This design was run with modified .lib files in place of the original ASAP7 PDK's. Gate delays, capacitances and power were changed (see the excerpt below), so these are not the results of the original ASAP7. The PDK's .lef, .gds and wire RC files are unchanged.

==> config.mk <==
export PLATFORM = asap7
export DESIGN_NAME = elpis_mem_loader
export DESIGN_NICKNAME = d
export VERILOG_FILES = /design/src/rtl/elpis_loader_pkg.sv /design/src/rtl/elpis_cycle_timer.sv /design/src/rtl/elpis_mem_loader.sv
export SDC_FILE = /design/constraint.sdc
export NUM_CORES = 1
export LEC_CHECK = 0
export BUFFER_PORTS_ARGS = -buffer_cell BUFx4_ASAP7_75t_R
export CORE_MARGIN = 2
export CORE_UTILIZATION = 48
export CORNER = TC
export CTS_CLUSTER_DIAMETER = 10
export DETAILED_ROUTE_END_ITERATION = 10
export PLACE_DENSITY = 0.87
export SLEW_MARGIN = 10
export SYNTH_ARGS = -nofsm -noshare
export SYNTH_HDL_FRONTEND = slang
export SYNTH_HIERARCHICAL = 1
export SYNTH_MINIMUM_KEEP_SIZE = 0
export SYNTH_SLANG_ARGS = --single-unit
export TC_NLDM_LIB_FILES = /design/modified/asap7sc7p5t_AO_RVT_TT_nldm_211120.lib /design/modified/asap7sc7p5t_INVBUF_RVT_TT_nldm_220122.lib /design/modified/asap7sc7p5t_OA_RVT_TT_nldm_211120.lib /design/modified/asap7sc7p5t_SIMPLE_RVT_TT_nldm_211120.lib /design/modified/asap7sc7p5t_SEQ_RVT_TT_nldm_220123.lib
==> constraint.sdc <==
# times in ps, capacitances in fF
create_clock -name wb_clk_i -period 470 [get_ports wb_clk_i]
set_input_delay 94 -clock wb_clk_i [delete_from_list [all_inputs] [get_ports wb_clk_i]]
set_output_delay 94 -clock wb_clk_i [all_outputs]
set_load 5 [all_outputs]
==> src/rtl/elpis_loader_pkg.sv <==
// Shared definitions for the Elpis memory loader: FSM state encoding and
// default memory geometry.
package elpis_loader_pkg;

  localparam int DEF_ADDR_W = 20;
  localparam int DEF_DATA_W = 32;

  typedef enum logic [2:0] {
    LDR_IDLE    = 3'd0,
    LDR_LOAD    = 3'd1,
    LDR_WRITE   = 3'd2,
    LDR_RELEASE = 3'd3,
    LDR_RUN     = 3'd4,
    LDR_ERROR   = 3'd5
  } loader_state_e;

endpackage

==> src/rtl/elpis_cycle_timer.sv <==
// Loadable down-counter with a zero flag. Times both the per-word write
// strobe and the post-load reset guard interval.
module elpis_cycle_timer #(
  parameter int W = 2
) (
  input  logic         clk,
  input  logic         rst,
  input  logic         load,
  input  logic [W-1:0] load_val,
  output logic         zero
);

  logic [W-1:0] count;

  // Load wins over counting; the counter parks at zero until reloaded.
  always_ff @(posedge clk) begin
    if (rst) begin
      count <= '0;
    end else if (load) begin
      count <= load_val;
    end else if (count != '0) begin
      count <= count - 1'b1;
    end
  end

  assign zero = (count == '0);

endmodule

==> src/rtl/elpis_mem_loader.sv <==
// Elpis program loader: holds the core in reset, streams host words into
// consecutive memory addresses, then releases the core after a guard time.
module elpis_mem_loader
  import elpis_loader_pkg::*;
#(
  parameter int ADDR_W     = DEF_ADDR_W,
  parameter int DATA_W     = DEF_DATA_W,
  parameter int WR_CYCLES  = 2,
  parameter int RESET_HOLD = 4
) (
  input  logic              wb_clk_i,
  input  logic              wb_rst_i,
  input  logic              host_start,
  input  logic [ADDR_W-1:0] host_base_addr,
  input  logic              host_word_valid,
  input  logic [DATA_W-1:0] host_word,
  input  logic              host_last,
  output logic              host_word_ready,
  output logic              core_reset,
  output logic              is_loading_memory_into_core,
  output logic              core_mem_we,
  output logic [ADDR_W-1:0] addr_to_core_mem,
  output logic [DATA_W-1:0] data_to_core_mem,
  output logic [ADDR_W:0]   word_count,
  output logic              host_done,
  output logic              load_error
);

  localparam logic [2:0] S_IDLE    = LDR_IDLE;
  localparam logic [2:0] S_LOAD    = LDR_LOAD;
  localparam logic [2:0] S_WRITE   = LDR_WRITE;
  localparam logic [2:0] S_RELEASE = LDR_RELEASE;
  localparam logic [2:0] S_RUN     = LDR_RUN;
  localparam logic [2:0] S_ERROR   = LDR_ERROR;

  // Timer holds "cycles remaining minus one", so it must fit the larger
  // interval minus one.
  localparam int TMR_MAX = (WR_CYCLES > RESET_HOLD) ? WR_CYCLES : RESET_HOLD;
  localparam int TMR_W   = (TMR_MAX > 1) ? $clog2(TMR_MAX) : 1;
  localparam logic [TMR_W-1:0] WR_LOAD   = TMR_W'(WR_CYCLES - 1);
  localparam logic [TMR_W-1:0] HOLD_LOAD = TMR_W'(RESET_HOLD - 1);

  localparam logic [ADDR_W:0] WC_MAX = {1'b1, {ADDR_W{1'b0}}};

  logic [2:0]        state;
  logic [ADDR_W-1:0] addr_q;
  logic [DATA_W-1:0] data_q;
  logic              last_q;
  logic              tmr_load;
  logic [TMR_W-1:0]  tmr_val;
  logic              tmr_zero;

  // Handshake: a word transfers on a rising edge where host_word_valid and
  // host_word_ready are both high. ready is decoded from state only, so a
  // host_start in the same cycle overrides the transfer (word is dropped and
  // must be re-presented after the restart).
  logic accept;
  assign accept = (state == S_LOAD) && host_word_valid && !host_start;

  // Timer reload points: word accept starts the write strobe, the final
  // write of the last word starts the reset guard.
  always_comb begin
    tmr_load = 1'b0;
    tmr_val  = WR_LOAD;
    if (accept) begin
      tmr_load = 1'b1;
      tmr_val  = WR_LOAD;
    end else if (!host_start && (state == S_WRITE) && tmr_zero && last_q) begin
      tmr_load = 1'b1;
      tmr_val  = HOLD_LOAD;
    end
  end

  elpis_cycle_timer #(
    .W (TMR_W)
  ) u_timer (
    .clk      (wb_clk_i),
    .rst      (wb_rst_i),
    .load     (tmr_load),
    .load_val (tmr_val),
    .zero     (tmr_zero)
  );

  // Sequencer FSM with address/data/count registers; host_start overrides all.
  always_ff @(posedge wb_clk_i) begin
    if (wb_rst_i) begin
      state      <= S_IDLE;
      addr_q     <= '0;
      data_q     <= '0;
      last_q     <= 1'b0;
      word_count <= '0;
    end else if (host_start) begin
      state      <= S_LOAD;
      addr_q     <= host_base_addr;
      word_count <= '0;
    end else begin
      case (state)
        S_LOAD: begin
          if (host_word_valid) begin
            data_q <= host_word;
            last_q <= host_last;
            state  <= S_WRITE;
          end
        end
        S_WRITE: begin
          if (tmr_zero) begin
            if (word_count != WC_MAX) begin
              word_count <= word_count + 1'b1;
            end
            if (last_q) begin
              state <= S_RELEASE;
            end else if (addr_q == '1) begin
              // No wrap: the next word would fall off the top of memory.
              state <= S_ERROR;
            end else begin
              addr_q <= addr_q + 1'b1;
              state  <= S_LOAD;
            end
          end
        end
        S_RELEASE: begin
          if (tmr_zero) begin
            state <= S_RUN;
          end
        end
        default: begin
          state <= state;
        end
      endcase
    end
  end

  // All outputs decode from registered state.
  assign host_word_ready             = (state == S_LOAD);
  assign core_reset                  = (state != S_RUN);
  assign is_loading_memory_into_core = (state == S_LOAD) || (state == S_WRITE);
  assign core_mem_we                 = (state == S_WRITE);
  assign addr_to_core_mem            = addr_q;
  assign data_to_core_mem            = data_q;
  assign host_done                   = (state == S_RUN);
  assign load_error                  = (state == S_ERROR);

endmodule

==> asap7_excerpts/config.mk <==
# Excerpt of asap7/config.mk
# The design's config.mk overrides what is set with ?=.
export DONT_USE_CELLS          = *x1p*_ASAP7* *xp*_ASAP7*
export DONT_USE_CELLS          += SDF* ICG*
export IO_PLACER_H             ?= M4
export IO_PLACER_V             ?= M5
export PLACE_DENSITY ?= 0.60
export MIN_ROUTING_LAYER       ?= M2
export MIN_CLK_ROUTING_LAYER   ?= M4
export MAX_ROUTING_LAYER       ?= M7
==> asap7_excerpts/tech.lef <==
# Excerpt of asap7/lef/asap7_tech_1x_201209.lef
LAYER M1
  TYPE ROUTING ;
  DIRECTION VERTICAL ;
  PITCH 0.036 ;
  WIDTH 0.018 ;
END M1
LAYER M2
  TYPE ROUTING ;
  DIRECTION HORIZONTAL ;
  WIDTH 0.018 ;
  PITCH 0.045 0.036 ;
END M2
LAYER M3
  TYPE ROUTING ;
  DIRECTION VERTICAL ;
  PITCH 0.036 ;
  WIDTH 0.018 ;
END M3
LAYER M4
  TYPE ROUTING ;
  DIRECTION HORIZONTAL ;
  PITCH 0.048 ;
  WIDTH 0.024 ;
END M4
LAYER M5
  TYPE ROUTING ;
  DIRECTION VERTICAL ;
  PITCH 0.048 ;
  WIDTH 0.024 ;
END M5
LAYER M6
  TYPE ROUTING ;
  DIRECTION HORIZONTAL ;
  PITCH 0.064 ;
  WIDTH 0.032 ;
END M6
LAYER M7
  TYPE ROUTING ;
  DIRECTION VERTICAL ;
  PITCH 0.064 ;
  WIDTH 0.032 ;
  TYPE ROUTING ;
  DIRECTION VERTICAL ;
END M7
# Excerpt of asap7/lef/asap7sc7p5t_28_R_1x_220121a.lef
SITE asap7sc7p5t
  CLASS CORE ;
  SIZE 0.054 BY 0.270 ;
END asap7sc7p5t
==> asap7_excerpts/setRC.tcl <==
# Excerpt of asap7/setRC.tcl
# kohm/um and fF/um, for estimates until the routed wires are extracted.
set_layer_rc -layer M2 -resistance 4.62311E-02 -capacitance 1.84542E-01
set_layer_rc -layer M3 -resistance 3.63251E-02 -capacitance 1.53955E-01
set_layer_rc -layer M4 -resistance 2.03083E-02 -capacitance 1.89434E-01
set_layer_rc -layer M5 -resistance 1.93005E-02 -capacitance 1.71593E-01
set_layer_rc -layer M6 -resistance 1.18619E-02 -capacitance 1.76146E-01
set_layer_rc -layer M7 -resistance 1.25311E-02 -capacitance 1.47030E-01
set_wire_rc -signal -resistance 3.23151E-02 -capacitance 1.73323E-01
set_wire_rc -clock -resistance 5.13971E-02 -capacitance 1.44549E-01
==> asap7_excerpts/modified/cells.lib <==
/* Modified .lib (not the original ASAP7 values) */
/* An excerpt, not the whole library; the values are the modified ones that the flow read. It holds,
   for a selection of cell families, the type with the most total area after synthesis (run 1). It
   also covers part of the worst setup path after layout (run 1). Some of that path's arcs have
   their delay table, with only the index points near the path's slews and loads. The other tables
   are samples, cut to their first index points. All files have the units and conditions of the
   first. Other cells, attributes and tables are omitted. */
/* /design/modified/asap7sc7p5t_AO_RVT_TT_nldm_211120.lib (modified) */
library (asap7sc7p5t_AO_RVT_TT_nldm_211120) {
  delay_model : table_lookup;
  capacitive_load_unit (1,ff);
  leakage_power_unit : "1pW";
  time_unit : "1ps";
  voltage_unit : "1V";
  input_threshold_pct_fall : 50;
  input_threshold_pct_rise : 50;
  nom_voltage : 0.7;
  output_threshold_pct_fall : 50;
  output_threshold_pct_rise : 50;
  slew_lower_threshold_pct_fall : 10;
  slew_lower_threshold_pct_rise : 10;
  slew_upper_threshold_pct_fall : 90;
  slew_upper_threshold_pct_rise : 90;
  lu_table_template (delay_template_7x7_x1) {
    variable_1 : input_net_transition;
    variable_2 : total_output_net_capacitance;
  }
  cell (AO32x1_ASAP7_75t_R) {
    area : 0.11664;
    leakage_power () {
      value : 117.759;
    }
    pin (Y) {
      direction : output;
      function : "(A1 * A2 * A3) + (B1 * B2)";
    }
    pin (A1) {
      direction : input;
      capacitance : 0.557663;
    }
    pin (A2) {
      direction : input;
      capacitance : 0.462728;
    }
    pin (A3) {
      direction : input;
      capacitance : 0.516513;
    }
    pin (B1) {
      direction : input;
      capacitance : 0.491787;
    }
    pin (B2) {
      direction : input;
      capacitance : 0.445258;
    }
  }
  cell (AOI21x1_ASAP7_75t_R) {
    area : 0.11664;
    pin (Y) {
      direction : output;
      function : "(!A1 * !B) + (!A2 * !B)";
      timing () {
        related_pin : "A1";
        timing_sense : negative_unate;
        timing_type : combinational;
        cell_rise (delay_template_7x7_x1) {
          index_1 ("20, 40");
          index_2 ("0.72, 1.44");
          values ( \
            "17.8014, 22.2614", \
            "21.9613, 27.2655" \
          );
        }
      }
    }
    pin (A1) {
      direction : input;
      capacitance : 1.2349;
    }
    pin (A2) {
      direction : input;
      capacitance : 1.06925;
    }
    pin (B) {
      direction : input;
      capacitance : 1.25915;
    }
  }
}
/* /design/modified/asap7sc7p5t_INVBUF_RVT_TT_nldm_220122.lib (modified) */
library (asap7sc7p5t_INVBUF_RVT_TT_nldm_211120) {
  lu_table_template (delay_template_7x7_x1) {
    variable_1 : input_net_transition;
    variable_2 : total_output_net_capacitance;
  }
  power_lut_template (power_template_7x7_x1) {
    variable_1 : input_transition_time;
    variable_2 : total_output_net_capacitance;
  }
  cell (BUFx24_ASAP7_75t_R) {
    area : 0.4374;
    pin (Y) {
      direction : output;
      function : "A";
      timing () {
        related_pin : "A";
        timing_sense : positive_unate;
        timing_type : combinational;
        cell_fall (delay_template_7x7_x1) {
          index_1 ("40, 80");
          index_2 ("46.08, 92.16");
          values ( \
            "60.1492, 72.0152", \
            "75.667, 87.6802" \
          );
        }
      }
    }
    pin (A) {
      direction : input;
      capacitance : 2.7498;
    }
  }
  cell (BUFx2_ASAP7_75t_R) {
    area : 0.0729;
    leakage_power () {
      value : 75.0343;
    }
    pin (Y) {
      direction : output;
      function : "A";
    }
    pin (A) {
      direction : input;
      capacitance : 0.625106;
    }
  }
  cell (INVx1_ASAP7_75t_R) {
    area : 0.04374;
    leakage_power () {
      value : 42.4618;
    }
    pin (Y) {
      direction : output;
      function : "!A";
      timing () {
        related_pin : "A";
        timing_sense : negative_unate;
        timing_type : combinational;
        cell_fall (delay_template_7x7_x1) {
          index_1 ("20, 40, 80, 160");
          index_2 ("1.44, 2.88, 5.76");
          values ( \
            "16.1829, 22.2661, 33.5134", \
            "21.5653, 29.7457, 42.4093", \
            "28.6987, 40.1679, 57.0424", \
            "37.7991, 53.6823, 77.1112" \
          );
        }
      }
      internal_power () {
        related_pin : "A";
        rise_power (power_template_7x7_x1) {
          index_1 ("5, 10");
          index_2 ("0.72, 1.44");
          values ( \
            "0.0936135, 0.0960629", \
            "0.0895025, 0.0918133" \
          );
        }
      }
    }
    pin (A) {
      direction : input;
      capacitance : 0.836903;
    }
  }
}
/* /design/modified/asap7sc7p5t_OA_RVT_TT_nldm_211120.lib (modified) */
library (asap7sc7p5t_OA_RVT_TT_nldm_211120) {
  lu_table_template (delay_template_7x7_x1) {
    variable_1 : input_net_transition;
    variable_2 : total_output_net_capacitance;
  }
  power_lut_template (power_template_7x7_x1) {
    variable_1 : input_transition_time;
    variable_2 : total_output_net_capacitance;
  }
  cell (OA211x2_ASAP7_75t_R) {
    area : 0.11664;
    leakage_power () {
      value : 91.8987;
    }
    pin (Y) {
      direction : output;
      function : "(A1 * B * C) + (A2 * B * C)";
      timing () {
        related_pin : "A1";
        timing_sense : positive_unate;
        timing_type : combinational;
        cell_rise (delay_template_7x7_x1) {
          index_1 ("5, 10");
          index_2 ("1.44, 2.88");
          values ( \
            "25.7887, 29.8929", \
            "27.17, 31.2792" \
          );
        }
      }
      internal_power () {
        related_pin : "C";
        when : "(!A1 * A2 * B)";
        rise_power (power_template_7x7_x1) {
          index_1 ("5, 10");
          index_2 ("1.44, 2.88, 5.76");
          values ( \
            "0.105822, 0.109298, 0.113739", \
            "0.104713, 0.108267, 0.113014" \
          );
        }
      }
    }
    pin (A1) {
      direction : input;
      capacitance : 0.600353;
    }
    pin (A2) {
      direction : input;
      capacitance : 0.635797;
    }
    pin (B) {
      direction : input;
      capacitance : 0.484389;
    }
    pin (C) {
      direction : input;
      capacitance : 0.497478;
    }
  }
}
/* /design/modified/asap7sc7p5t_SIMPLE_RVT_TT_nldm_211120.lib (modified) */
library (asap7sc7p5t_SIMPLE_RVT_TT_nldm_211120) {
  lu_table_template (delay_template_7x7_x1) {
    variable_1 : input_net_transition;
    variable_2 : total_output_net_capacitance;
  }
  cell (AND3x1_ASAP7_75t_R) {
    area : 0.08748;
    leakage_power () {
      value : 55.418;
    }
    pin (Y) {
      direction : output;
      function : "(A * B * C)";
      timing () {
        related_pin : "A";
        timing_sense : positive_unate;
        timing_type : combinational;
        cell_rise (delay_template_7x7_x1) {
          index_1 ("5, 10, 20");
          index_2 ("0.72, 1.44");
          values ( \
            "22.3413, 26.1993", \
            "23.663, 27.5693", \
            "26.5864, 30.3804" \
          );
        }
      }
    }
    pin (A) {
      direction : input;
      capacitance : 0.772579;
    }
    pin (B) {
      direction : input;
      capacitance : 0.72445;
    }
    pin (C) {
      direction : input;
      capacitance : 0.7235;
    }
  }
  cell (NAND2x1_ASAP7_75t_R) {
    area : 0.08748;
    leakage_power () {
      value : 50.1795;
    }
    pin (Y) {
      direction : output;
      function : "(!A) + (!B)";
    }
    pin (A) {
      direction : input;
      capacitance : 1.39616;
    }
    pin (B) {
      direction : input;
      capacitance : 1.39637;
    }
  }
  cell (NAND2x2_ASAP7_75t_R) {
    area : 0.1458;
    pin (Y) {
      direction : output;
      function : "(!A) + (!B)";
      timing () {
        related_pin : "A";
        timing_sense : negative_unate;
        timing_type : combinational;
        cell_rise (delay_template_7x7_x1) {
          index_1 ("80, 160, 320");
          index_2 ("2.88, 5.76");
          values ( \
            "56.5305, 71.4695", \
            "78.1248, 98.4424", \
            "109.457, 137.439" \
          );
        }
      }
    }
    pin (A) {
      direction : input;
      capacitance : 2.71009;
    }
    pin (B) {
      direction : input;
      capacitance : 2.87572;
    }
  }
  cell (NOR2x1_ASAP7_75t_R) {
    area : 0.08748;
    leakage_power () {
      value : 82.0628;
    }
    pin (Y) {
      direction : output;
      function : "(!A * !B)";
      timing () {
        related_pin : "A";
        timing_sense : negative_unate;
        timing_type : combinational;
        cell_rise (delay_template_7x7_x1) {
          index_1 ("5, 10, 20");
          index_2 ("0.72, 1.44, 2.88");
          values ( \
            "11.7751, 15.3347, 22.3472", \
            "13.6828, 17.2705, 24.3194", \
            "16.7116, 20.7038, 27.7905" \
          );
        }
      }
    }
    pin (A) {
      direction : input;
      capacitance : 1.07146;
    }
    pin (B) {
      direction : input;
      capacitance : 1.08838;
    }
  }
  cell (OR3x1_ASAP7_75t_R) {
    area : 0.08748;
    leakage_power () {
      value : 45.4418;
    }
    pin (Y) {
      direction : output;
      function : "(A) + (B) + (C)";
    }
    pin (A) {
      direction : input;
      capacitance : 0.66249;
    }
    pin (B) {
      direction : input;
      capacitance : 0.619429;
    }
    pin (C) {
      direction : input;
      capacitance : 0.61975;
    }
  }
  cell (OR5x1_ASAP7_75t_R) {
    area : 0.11664;
    pin (Y) {
      direction : output;
      function : "(A) + (B) + (C) + (D) + (E)";
      timing () {
        related_pin : "B";
        timing_sense : positive_unate;
        timing_type : combinational;
        cell_fall (delay_template_7x7_x1) {
          index_1 ("10, 20, 40");
          index_2 ("1.44, 2.88");
          values ( \
            "67.9147, 78.6302", \
            "71.0622, 81.7891", \
            "77.4642, 88.1821" \
          );
        }
      }
    }
    pin (A) {
      direction : input;
      capacitance : 0.57866;
    }
    pin (B) {
      direction : input;
      capacitance : 0.526027;
    }
    pin (C) {
      direction : input;
      capacitance : 0.524167;
    }
    pin (D) {
      direction : input;
      capacitance : 0.524872;
    }
    pin (E) {
      direction : input;
      capacitance : 0.566657;
    }
  }
  cell (TIEHIx1_ASAP7_75t_R) {
    area : 0.04374;
    leakage_power () {
      value : 0.84176;
    }
    pin (H) {
      direction : output;
      function : "1";
    }
  }
  cell (XNOR2x2_ASAP7_75t_R) {
    area : 0.16038;
    leakage_power () {
      value : 127.73;
    }
    pin (Y) {
      direction : output;
      function : "(A * B) + (!A * !B)";
      timing () {
        related_pin : "A";
        timing_sense : positive_unate;
        timing_type : combinational;
        when : "B";
        cell_rise (delay_template_7x7_x1) {
          index_1 ("5, 10, 20");
          index_2 ("1.44, 2.88");
          values ( \
            "31.0583, 36.2998", \
            "32.6959, 37.9367", \
            "35.8844, 41.1079" \
          );
        }
      }
    }
    pin (A) {
      direction : input;
      capacitance : 1.17691;
    }
    pin (B) {
      direction : input;
      capacitance : 1.13782;
    }
  }
}
/* /design/modified/asap7sc7p5t_SEQ_RVT_TT_nldm_220123.lib (modified) */
library (asap7sc7p5t_SEQ_RVT_TT_nldm_220123) {
  lu_table_template (delay_template_7x7) {
    variable_1 : input_net_transition;
    variable_2 : total_output_net_capacitance;
  }
  power_lut_template (passive_power_template_7x1) {
    variable_1 : input_transition_time;
  }
  cell (DFFHQNx1_ASAP7_75t_R) {
    area : 0.2916;
    leakage_power () {
      value : 192.979;
    }
    pin (QN) {
      direction : output;
      function : "IQN";
    }
    pin (CLK) {
      direction : input;
      capacitance : 0.626652;
      internal_power () {
        when : "(!D * !QN)";
        fall_power (passive_power_template_7x1) {
          index_1 ("5, 10");
          values ( \
            "0.45907, 0.456324" \
          );
        }
      }
    }
    pin (D) {
      direction : input;
      capacitance : 0.737645;
    }
    ff (IQN,IQNN) {
      clocked_on : "CLK";
      next_state : "!D";
    }
  }
  cell (DFFHQNx2_ASAP7_75t_R) {
    area : 0.30618;
    pin (QN) {
      direction : output;
      function : "IQN";
      timing () {
        related_pin : "CLK";
        timing_sense : non_unate;
        timing_type : rising_edge;
        cell_rise (delay_template_7x7) {
          index_1 ("20, 40");
          index_2 ("5.76, 11.52");
          values ( \
            "78.1573, 93.3754", \
            "83.9085, 99.1244" \
          );
        }
      }
    }
    pin (CLK) {
      direction : input;
      capacitance : 0.626814;
    }
    pin (D) {
      direction : input;
      capacitance : 0.737918;
    }
    ff (IQN,IQNN) {
      clocked_on : "CLK";
      next_state : "!D";
    }
  }
}
The following results are with the modified .lib, not the original.
# After elaboration in Yosys (flattened, before gate mapping)
# Cells that the tools add are included.
[word_totals] register_bits=79 input_bits=57 output_inout_bits=79 word_cells=65
[classes] addsub=3 eq_ne=16 muxes=18 bitwise_logic=1 reduce_logical=20
[op_table] operator="two-way mux 20 bit" count=5
[op_table] operator="adder 21 x 1 -> 21 bit, second input constant" count=1
[op_table] operator="inequality test 21 bit, second input constant" count=1
[op_table] operator="adder 20 x 1 -> 20 bit, second input constant" count=1
[op_table] operator="== test 20 bit, second input constant" count=1
[op_table] operator="two-way mux 3 bit" count=5
[op_table] operator="AND reduction 4 bit" count=3
[op_table] operator="inequality test 3 bit, second input constant" count=3
[op_table] operator="one-hot mux 3 bit (3 select lines)" count=1
[op_table] operator="two-way mux 2 bit" count=4
[op_table] operator="inequality test 2 bit, second input constant" count=4
[op_table] operator="nonzero test 2 bit" count=4
[op_table] operator="== test 3 x 2 -> 1 bit, second input constant" count=2
[op_table] operator="== test 3 bit, second input constant" count=2
[op_table] operator="AND reduction 3 bit" count=2
[op_table] operator="logical AND 1 bit" count=5
[op_table] operator="nonzero test 4 bit" count=1
[op_table] operator="== test 3 x 1 -> 1 bit, second input constant" count=1
[op_table] operator="two-way mux 1 bit" count=3
[op_table] operator="inequality test 3 x 2 -> 1 bit, second input constant" count=1
[op_table] operator="nonzero test 3 bit" count=1
[op_table] operator="zero test 2 bit" count=1
[op_table] operator="inequality test 2 x 1 -> 1 bit, second input constant" count=1
[op_table] operator="OR reduction 2 bit" count=1
[op_table] operator="4 further kinds" count=4

# Logic depth before layout (Yosys ltp)
# Gate-level depths: netlist (run 1).
[logic_depth] word_depth=7 mapped_depth=9

# By module
# The synthesis (run 1) kept the hierarchy.
[by_module_without_submodules] module="elpis_mem_loader" n_inst=1 cells_per_inst=476 area_per_inst_um2=58.116 seq_area_each_um2=22.453
[by_module_without_submodules] module="elpis_cycle_timer" n_inst=1 cells_per_inst=10 area_per_inst_um2=1.298 seq_area_each_um2=0.583

# Worst setup path after synthesis (run 1)
# Ideal clock, no wire load.
[synth_timing] path_kind="flip-flop to flip-flop" start="register state[1]" end="register u_timer.count[0]" arrival_time_ps=456.2 path_slack_ps=-8.4 stages_incl_launch_ff=10 path_buffers=4 cell_sequence="DFFHQNx1 -> BUFx2 -> INVx1 -> OR5x1 -> BUFx2 -> BUFx2 -> BUFx2 -> NAND2x1 -> NAND2x1 -> AOI21x1"
[synth_between] elab_chain_cells=7 elab_cells_between_ends=12 cone_classes="2 x eq/ne; 4 x mux; 6 x reduce/logical"
[synth_rtl] item="start, declared" line="elpis_mem_loader.sv:45" rtl="logic [2:0] state;"
[synth_rtl] item="start signal, assigned" line="elpis_mem_loader.sv:127" rtl="state <= state;"
[synth_rtl] item="== test 3 x 2 -> 1 bit" line="elpis_mem_loader.sv:68" rtl="end else if (!host_start && (state == S_WRITE) && tmr_zero && last_q) begin"
[synth_rtl] item="logical AND 1 bit (3 in a row)" line="elpis_mem_loader.sv:68"
[synth_rtl] item="two-way mux 1 bit" line="elpis_mem_loader.sv:68"
[synth_rtl] item="two-way mux 1 bit (*)" line="elpis_mem_loader.sv:65" rtl="if (accept) begin"
[synth_rtl] item="via tmr_load" line="elpis_mem_loader.sv:49" rtl="logic tmr_load;"
[synth_rtl] item="two-way mux 2 bit / nonzero test 2 bit (equally long branches)"
[synth_rtl] item="end signal, assigned" line="elpis_cycle_timer.sv:20" rtl="count <= load_val;"
[synth_rtl] item="end signal, assigned" line="elpis_cycle_timer.sv:22" rtl="count <= count - 1'b1;"
[synth_rtl] item="end, declared" line="elpis_cycle_timer.sv:13" rtl="logic [W-1:0] count;"
# The timed path passes the listed nets; every way through them passes the cells marked *.
# A chain may end at the register's enable or synchronous reset.

# Worst setup path in the final report (run 1)
[layout_timing] start="register state[2]" end="register u_timer.count[1]"
# Same word-level chain as after synthesis.

# Use of the excerpt's cells after synthesis (run 1)
[synth_cells_by_type] cell="DFFHQNx1" count=79 area_um2=23.036
[synth_cells_by_type] cell="OA211x2" count=51 area_um2=5.949
[synth_cells_by_type] cell="INVx1" count=87 area_um2=3.805
[synth_cells_by_type] cell="NAND2x1" count=41 area_um2=3.587
[synth_cells_by_type] cell="OR3x1" count=30 area_um2=2.624
[synth_cells_by_type] cell="BUFx2" count=27 area_um2=1.968
[synth_cells_by_type] cell="AND3x1" count=19 area_um2=1.662
[synth_cells_by_type] cell="XNOR2x2" count=9 area_um2=1.443
[synth_cells_by_type] cell="NOR2x1" count=13 area_um2=1.137
[synth_cells_by_type] cell="AO32x1" count=7 area_um2=0.816
[synth_cells_by_type] cell="AOI21x1" count=6 area_um2=0.700
[synth_cells_by_type] cell="OR5x1" count=6 area_um2=0.700
[synth_cells_by_type] cell="TIEHIx1" count=1 area_um2=0.044
[synth_cells_by_type] cell="types not in the excerpt (16)" count=110 area_um2=11.941
[synth_cells_by_type] cell="total" count=486 area_um2=59.414

# Worst setup path after layout (run 1), arc by arc
# With extracted wires. A load is pins plus wire; the timer also models wire resistance, so a delay can differ from the table's value at that load.
[layout_launch] path_kind="flip-flop to flip-flop" launch_clk_at_ps=91.8
[layout_arcs] cell="DFFHQNx2" pins="CLK -> QN" edges="rise -> rise" wire_delay_in_ps=0.0 input_slew_ps=38.5 load_cap_fF=7.63 arc_delay_ps=88.1 t_out_ps=179.9
[layout_arcs] cell="INVx1" pins="A -> Y" edges="rise -> fall" wire_delay_in_ps=0.5 input_slew_ps=53.8 load_cap_fF=3.02 arc_delay_ps=34.0 t_out_ps=214.4
[layout_arcs] cell="OR5x1" pins="B -> Y" edges="fall -> fall" wire_delay_in_ps=0.1 input_slew_ps=39.3 load_cap_fF=2.82 arc_delay_ps=87.4 t_out_ps=301.9
[layout_arcs] cell="BUFx24" pins="A -> Y" edges="fall -> fall" wire_delay_in_ps=0.2 input_slew_ps=47.9 load_cap_fF=76.68 arc_delay_ps=60.2 t_out_ps=362.3
[layout_arcs] cell="NAND2x2" pins="A -> Y" edges="fall -> rise" wire_delay_in_ps=36.0 input_slew_ps=124.3 load_cap_fF=4.39 arc_delay_ps=77.8 t_out_ps=476.1
[layout_arcs] cell="NAND2x1" pins="A -> Y" edges="rise -> fall" wire_delay_in_ps=0.2 input_slew_ps=83.4 load_cap_fF=1.43 arc_delay_ps=33.6 t_out_ps=509.9
[layout_arcs] cell="AOI21x1" pins="A1 -> Y" edges="fall -> rise" wire_delay_in_ps=0.2 input_slew_ps=35.3 load_cap_fF=0.83 arc_delay_ps=21.8 t_out_ps=531.9
[layout_capture] arrival_time_ps=531.9 required_time_ps=544.7 path_slack_ps=12.8

The following results are with the modified .lib, not the original.
==> results.toml, run 1 <==
[worst_setup_path]
timing.critical_path.from_type = "flop"
timing.critical_path.slowest_stage_cell = "DFFHQNx2_ASAP7_75t_R"
cp_data_required_time_ps = 545
worst-path-max-fanout = 67
path_cells = "INVx1 > OR5x1 > BUFx24 > NAND2x2 > NAND2x1 > AOI21x1"
path_buf_inv = 2
critPathCaptureType = "flop"
critical_path_arrival_ps = 532
crit_family = "simple AND/OR/NAND/NOR gates"
cpPeakStageDelay_ps = 88
timing_worst_setup_path_type = "reg2reg"

[cells_and_area]
post_route_cells_drive_above_1_share = 0.445
final-instance-count-excl-fill = 703
design.final.nets = 675
num_antenna_cells = 0
final_core_util = 0.640
area_growth_pct = 28.8

[status]
status = "complete, no violations"

[power]
fin_total_pwr_mw = 0.367
p_sw_mw = 0.141
leakage_nw = 51.0
clock_power_share = 0.328
power_switching_share = 0.383
power_density_mw_per_mm2 = 4800
p_int_mw = 0.227
power_frac_comb = 0.200
max-vdd-ir-drop_v = 0.00364
sequentialPowerShare = 0.473

[logic_synthesis]
synth.avg_cell_area_um2 = 0.122
ys_ff_latch = 79
yosys.cell_count.top_type = "INVx1_ASAP7_75t_R"
synthTopCellsByCount = "87 x INVx1_ASAP7_75t_R, 79 x DFFHQNx1_ASAP7_75t_R, 51 x OA211x2_ASAP7_75t_R"
mappedNetlistArea_um2 = 59.4
postSynth.topFlopCell = "DFFHQNx1_ASAP7_75t_R"
syn_inst = 486
yosys.area.top_type_share = 0.388
post_synth_main_area_contributors = "DFFHQNx1_ASAP7_75t_R 39%, OA211x2_ASAP7_75t_R 10%, INVx1_ASAP7_75t_R 6.4%"
synth.lib_cells_used.distinct = 29
yosys.area.top_type = "DFFHQNx1_ASAP7_75t_R"
ys.warnings.count = 33
postSynth.asyncResetShare = 0
yosysSeqAreaShare = 0.388
number_of_nets_produced_by_synthesis = 543

[floorplanning]
initial_standard_cell_utilization_of_the_core = 0.497
floorplan_die_height_um = 15.1
number_of_standard_cell_rows_in_the_floorplan = 40
dieArea_um2 = 229
design.core.area_um2 = 120
io-pin-count = 136
die_width_um = 15.1

[drt]
initialDrtViolationCount = 204
first_pass_iters = 4
detail-route-antenna-nets = 0
routed-via-count = 4901
drc = 0
via_per_inst = 6.97
wl_per_cell_um = 2.10
wl_um = 1480

[placed_design]
post-dp-hpwl_um = 1160
placed_cells = 687
portBuffers = 135
routability_cong = 0.570

[grt]
first_global_vias = 4553
track_usage = 0.0762
grt_pass1_wl_um = 2270
overflow = 0
maximum_number_of_pins_on_one_net_before_global_route_repair = 68

[timing]
worst_hold_slack_ps = 40.1
relSlewSlack = 0.486
finalWorstPathRequiredPeriod_ps = 457
setup_repair_after_global_routing_missed_its_margin = "no"
timing.final.crit_share = 0.973
worst-slew-pin-transition_ps = 164
final-max-slew-violation-count = 0
hold_viol_final = 0
finClkSkew_ps = 6.90
fmax_mhz = 2190
finalSetupViolations = 0
total_negative_setup_slacks_ps = 0

[clocking]
hold_buffers = 0
cts-htree-levels = 3
tritoncts.num_buffers = 9
insertion_delay_ps = 93
cts_num_sinks = 79
postCtsResizedCells = 0
worst_setup_hold_path_clk_slew_ps = 40
max-clock-path-buffers = 2
tritoncts = "built"
clock_tree.root_cell = "BUFx4_ASAP7_75t_R"
postCtsSetupRepairBufs = 0

[worst_hold_path]
min-delay-path-class = "in2reg"

[flow_run]
drv_cap = 0
==> kinds of logic (layout without fill, tap and decap cells) <==
group                     count (synthesis)  after routing  synth area share
AOI/OAI and AO/OA                       107            107             0.213
xor gates and xnor gates                  9              9            0.0243
buffers and inverters                   121            258             0.110
DFF                                      79             79             0.388
other                                     1              1          0.000736
and+or+nand+nor                         169            169             0.264
==> flip-flops by register name, indices dropped and copies added (netlist names) <==
signal            cells
addr_to_core_mem     20
word_count           21
u_timer/count         2
last_q                1
data_to_core_mem     32
state                 3
==> cell type report <==
cell class,instances,area (um2)
multi-input cells,285,29.8
clock buffers,11,1.11
tie cells,1,0.0437
repair buffers,155,15.9
inverters,87,3.82
flip-flops and latches,79,23.1
fillers,602,43.0
clock inverters,5,0.394
well taps,80,2.33
==> final timing paths <==
check | from | end | slack, ps | depth (start not counted)
max | state[2] | u_timer/count[1] | 13 | 6
min | host_word[6] | data_to_core_mem[6] | 40 | 2
max reg2reg | state[2] | u_timer/count[1] | 13 | 6
min reg2reg | word_count[20] | word_count[20] | 79 | 2
==> routing by layer <==
| layer | share of wire | up-vias | track usage | routed length (um) |
|---|---|---|---|---|
| M1 | - | 1924 | - | - |
| M2 | 0.38 | 2527 | 0.168 | 556 |
| M3 | 0.45 | 366 | 0.139 | 661 |
| M4 | 0.11 | 84 | 0.0324 | 167 |
| M5 | 0.064 | 0 | 0.0358 | 94 |
| M6 | 0 | 0 | 0 | 0 |
| M7 | 0 | - | 0 | 0 |
==> power by group through the flow <==
stage	clock network, mW	registers, mW	logic [mW]
after global routing	0.128	0.174	0.0765
after CTS	0.122	0.174	0.0737
after floorplan	0	0.180	0.0488
after detailed placement	0	0.181	0.0734
final	0.120	0.174	0.0733
after global placement	0	0.181	0.0727
==> layout by cell type (no fill, tap or decap), drive strengths merged, types with 4 or more instances in the layout <==
cell type	instances
INV	92
NAND2	41
DFFHQN	79
OR5	6
OR3	30
AO21	5
AND4	9
AND2	16
AOI21	6
XNOR2	9
AO32	7
BUF	166
OR4	17
AND3	19
NOR2	13
OR2	10
OA21	14
OAI21	15
AND5	6
OA211	51
AOI211	4
==> stage by stage <==
stage | worst slack, ps | cell area (um2)
after floorplan | 4.25 | 59.5
after global placement | 32.5 | 75.0
after detailed placement | 23.4 | 75.0
after CTS | 4.10 | 76.5
after global routing | 4.74 | 76.5
final | 12.8 | 76.5
(Power assumes the default switching activity.)
==> run 2: changes to the inputs <==
==> constraint.sdc (replaced) <==
# times in ps, capacitances in fF
create_clock -name wb_clk_i -period 470 [get_ports wb_clk_i]
set_input_delay 117.5 -clock wb_clk_i [delete_from_list [all_inputs] [get_ports wb_clk_i]]
set_output_delay 117.5 -clock wb_clk_i [all_outputs]
set_load 5 [all_outputs]
The following results are with the modified .lib, not the original.
==> run 2 against run 1 <==
Against the previous run: die area did not move; clock power rose by 4%; clock-buffer cell count fell by 1; utilization rose by 0.29 points; non-clock buffer count rose by 3; sequential share of layout area fell by 0.16 points; routed wire length rose by 1.3%; final area rose by 0.46%; via count rose by 0.22%; combinational power rose by 1%; sequential power barely moved.
==> results.toml, run 2 (same netlist as run 1, synthesis figures left out) <==
[flow_run]
drv_cap = 0

[floorplanning]
floorplan_die_height_um = 15.1
design.core.area_um2 = 120
initial_standard_cell_utilization_of_the_core = 0.497
dieArea_um2 = 229
io-pin-count = 136
die_width_um = 15.1
number_of_standard_cell_rows_in_the_floorplan = 40

[power]
power_density_mw_per_mm2 = 4850
p_sw_mw = 0.146
fin_total_pwr_mw = 0.373
sequentialPowerShare = 0.465
clock_power_share = 0.336
max-vdd-ir-drop_v = 0.00329
leakage_nw = 51.4
power_frac_comb = 0.199
power_switching_share = 0.390
p_int_mw = 0.227

[drt]
first_pass_iters = 4
drc = 0
via_per_inst = 6.96
wl_um = 1500
wl_per_cell_um = 2.12
initialDrtViolationCount = 146
detail-route-antenna-nets = 0
routed-via-count = 4912

[grt]
track_usage = 0.0781
overflow = 0
grt_pass1_wl_um = 2320
first_global_vias = 4598
maximum_number_of_pins_on_one_net_before_global_route_repair = 68

[worst_setup_path]
cpPeakStageDelay_ps = 90
timing.critical_path.slowest_stage_cell = "DFFHQNx2_ASAP7_75t_R"
timing.critical_path.from_type = "flop"
timing_worst_setup_path_type = "reg2out"
critPathCaptureType = "primary output"
worst-path-max-fanout = 9
critical_path_arrival_ps = 334
path_cells = "INVx2 > OR3x1 > INVx1 > BUFx4"
cp_data_required_time_ps = 353

[cells_and_area]
layout_common_cells = "144 x BUFx4_ASAP7_75t_R, 84 x INVx1_ASAP7_75t_R, 78 x DFFHQNx1_ASAP7_75t_R"
leading_cell_type_in_the_layout_fill_and_taps_excluded = "BUFx4_ASAP7_75t_R"
area_growth_pct = 29.4
design.final.nets = 678
fillers = 577
num_antenna_cells = 0
final_cell_area_um2 = 76.9
post_route_cells_drive_above_1_share = 0.449
largest_register_ffs = 32
final-instance-count-excl-fill = 706
final_core_util = 0.643

[placed_design]
portBuffers = 135
post-dp-hpwl_um = 1190
pre_cts_slack_ps = 30.2
placed_cells = 690
routability_cong = 0.587
detailed_place.area_um2 = 75.2

[timing]
final-max-slew-violation-count = 0
worst_hold_slack_ps = 63.1
relSlewSlack = 0.489
worst_slack_ps = 18.8
setup_repair_after_global_routing_missed_its_margin = "no"
finalWorstPathRequiredPeriod_ps = 451
total_negative_setup_slacks_ps = 0
fmax_mhz = 2220
finalSetupViolations = 0
hold_viol_final = 0
finClkSkew_ps = 7.14
worst-slew-pin-transition_ps = 163
timing.final.crit_share = 0.960

[clocking]
tritoncts = "built"
insertion_delay_ps = 93
postCtsSetupRepairBufs = 0
tritoncts.num_buffers = 9
hold_buffers = 0
cts_num_sinks = 79
cts-htree-levels = 3
clock_tree.root_cell = "BUFx4_ASAP7_75t_R"
max-clock-path-buffers = 2
worst_setup_hold_path_clk_slew_ps = 42

[worst_hold_path]
min-delay-path-class = "in2reg"

[status]
status = "complete, no violations"
==> run 2: routing by layer <==
layer | vias to the layer above | global-route usage | wire, um
M1 | 1930 | - | -
M2 | 2530 | 0.173 | 555
M3 | 364 | 0.144 | 663
M4 | 88 | 0.0311 | 179
M5 | 0 | 0.0360 | 100
M6 | 0 | 0 | 0
M7 | - | 0 | 0
==> run 2: worst paths after layout <==
path,from,endpoint,slack (ps),cells after the start
setup / recovery,state[1],host_done,19,4
hold / removal,host_base_addr[19],addr_to_core_mem[19],63,2
setup reg to reg,addr_to_core_mem[13],addr_to_core_mem[16],24,5
hold reg to reg,word_count[20],word_count[20],79,2
==> run 2: cell type report <==
cell class	instances	area [um2]	area share
multi-input combinational	285	29.8	0.388
timing repair buffer	158	16.2	0.211
sequential	79	23.1	0.300
tie	1	0.0437	0.000569
clock inverter	6	0.539	0.00702
clock buffer	10	1.04	0.0135
inverter	87	3.85	0.0501
tap	80	2.33	0.0303
==> run 2: critical path, delay by kind of cell, from the launching register on <==
kind | cells | cell delay, ps
DFF | 1 | 90
and+or+nand+nor | 1 | 60
buffers and inverters | 3 | 89
==> run 2: repair_timing <==
| item | CTS | global route |
|---|---|---|
| pin swaps | 0 | 1 |
| setup endpoints to repair | 3 | 3 |
| resized for setup | 1 | 3 |
==> run 2: power by group through the flow <==
stage,logic [mW],clock network (mW),registers (mW)
2_1_floorplan,0.0488,0,0.180
3_3_place_gp,0.0732,0,0.180
3_5_place_dp,0.0738,0,0.181
4_1_cts,0.0741,0.127,0.173
5_1_grt,0.0773,0.133,0.174
6_report,0.0740,0.125,0.173
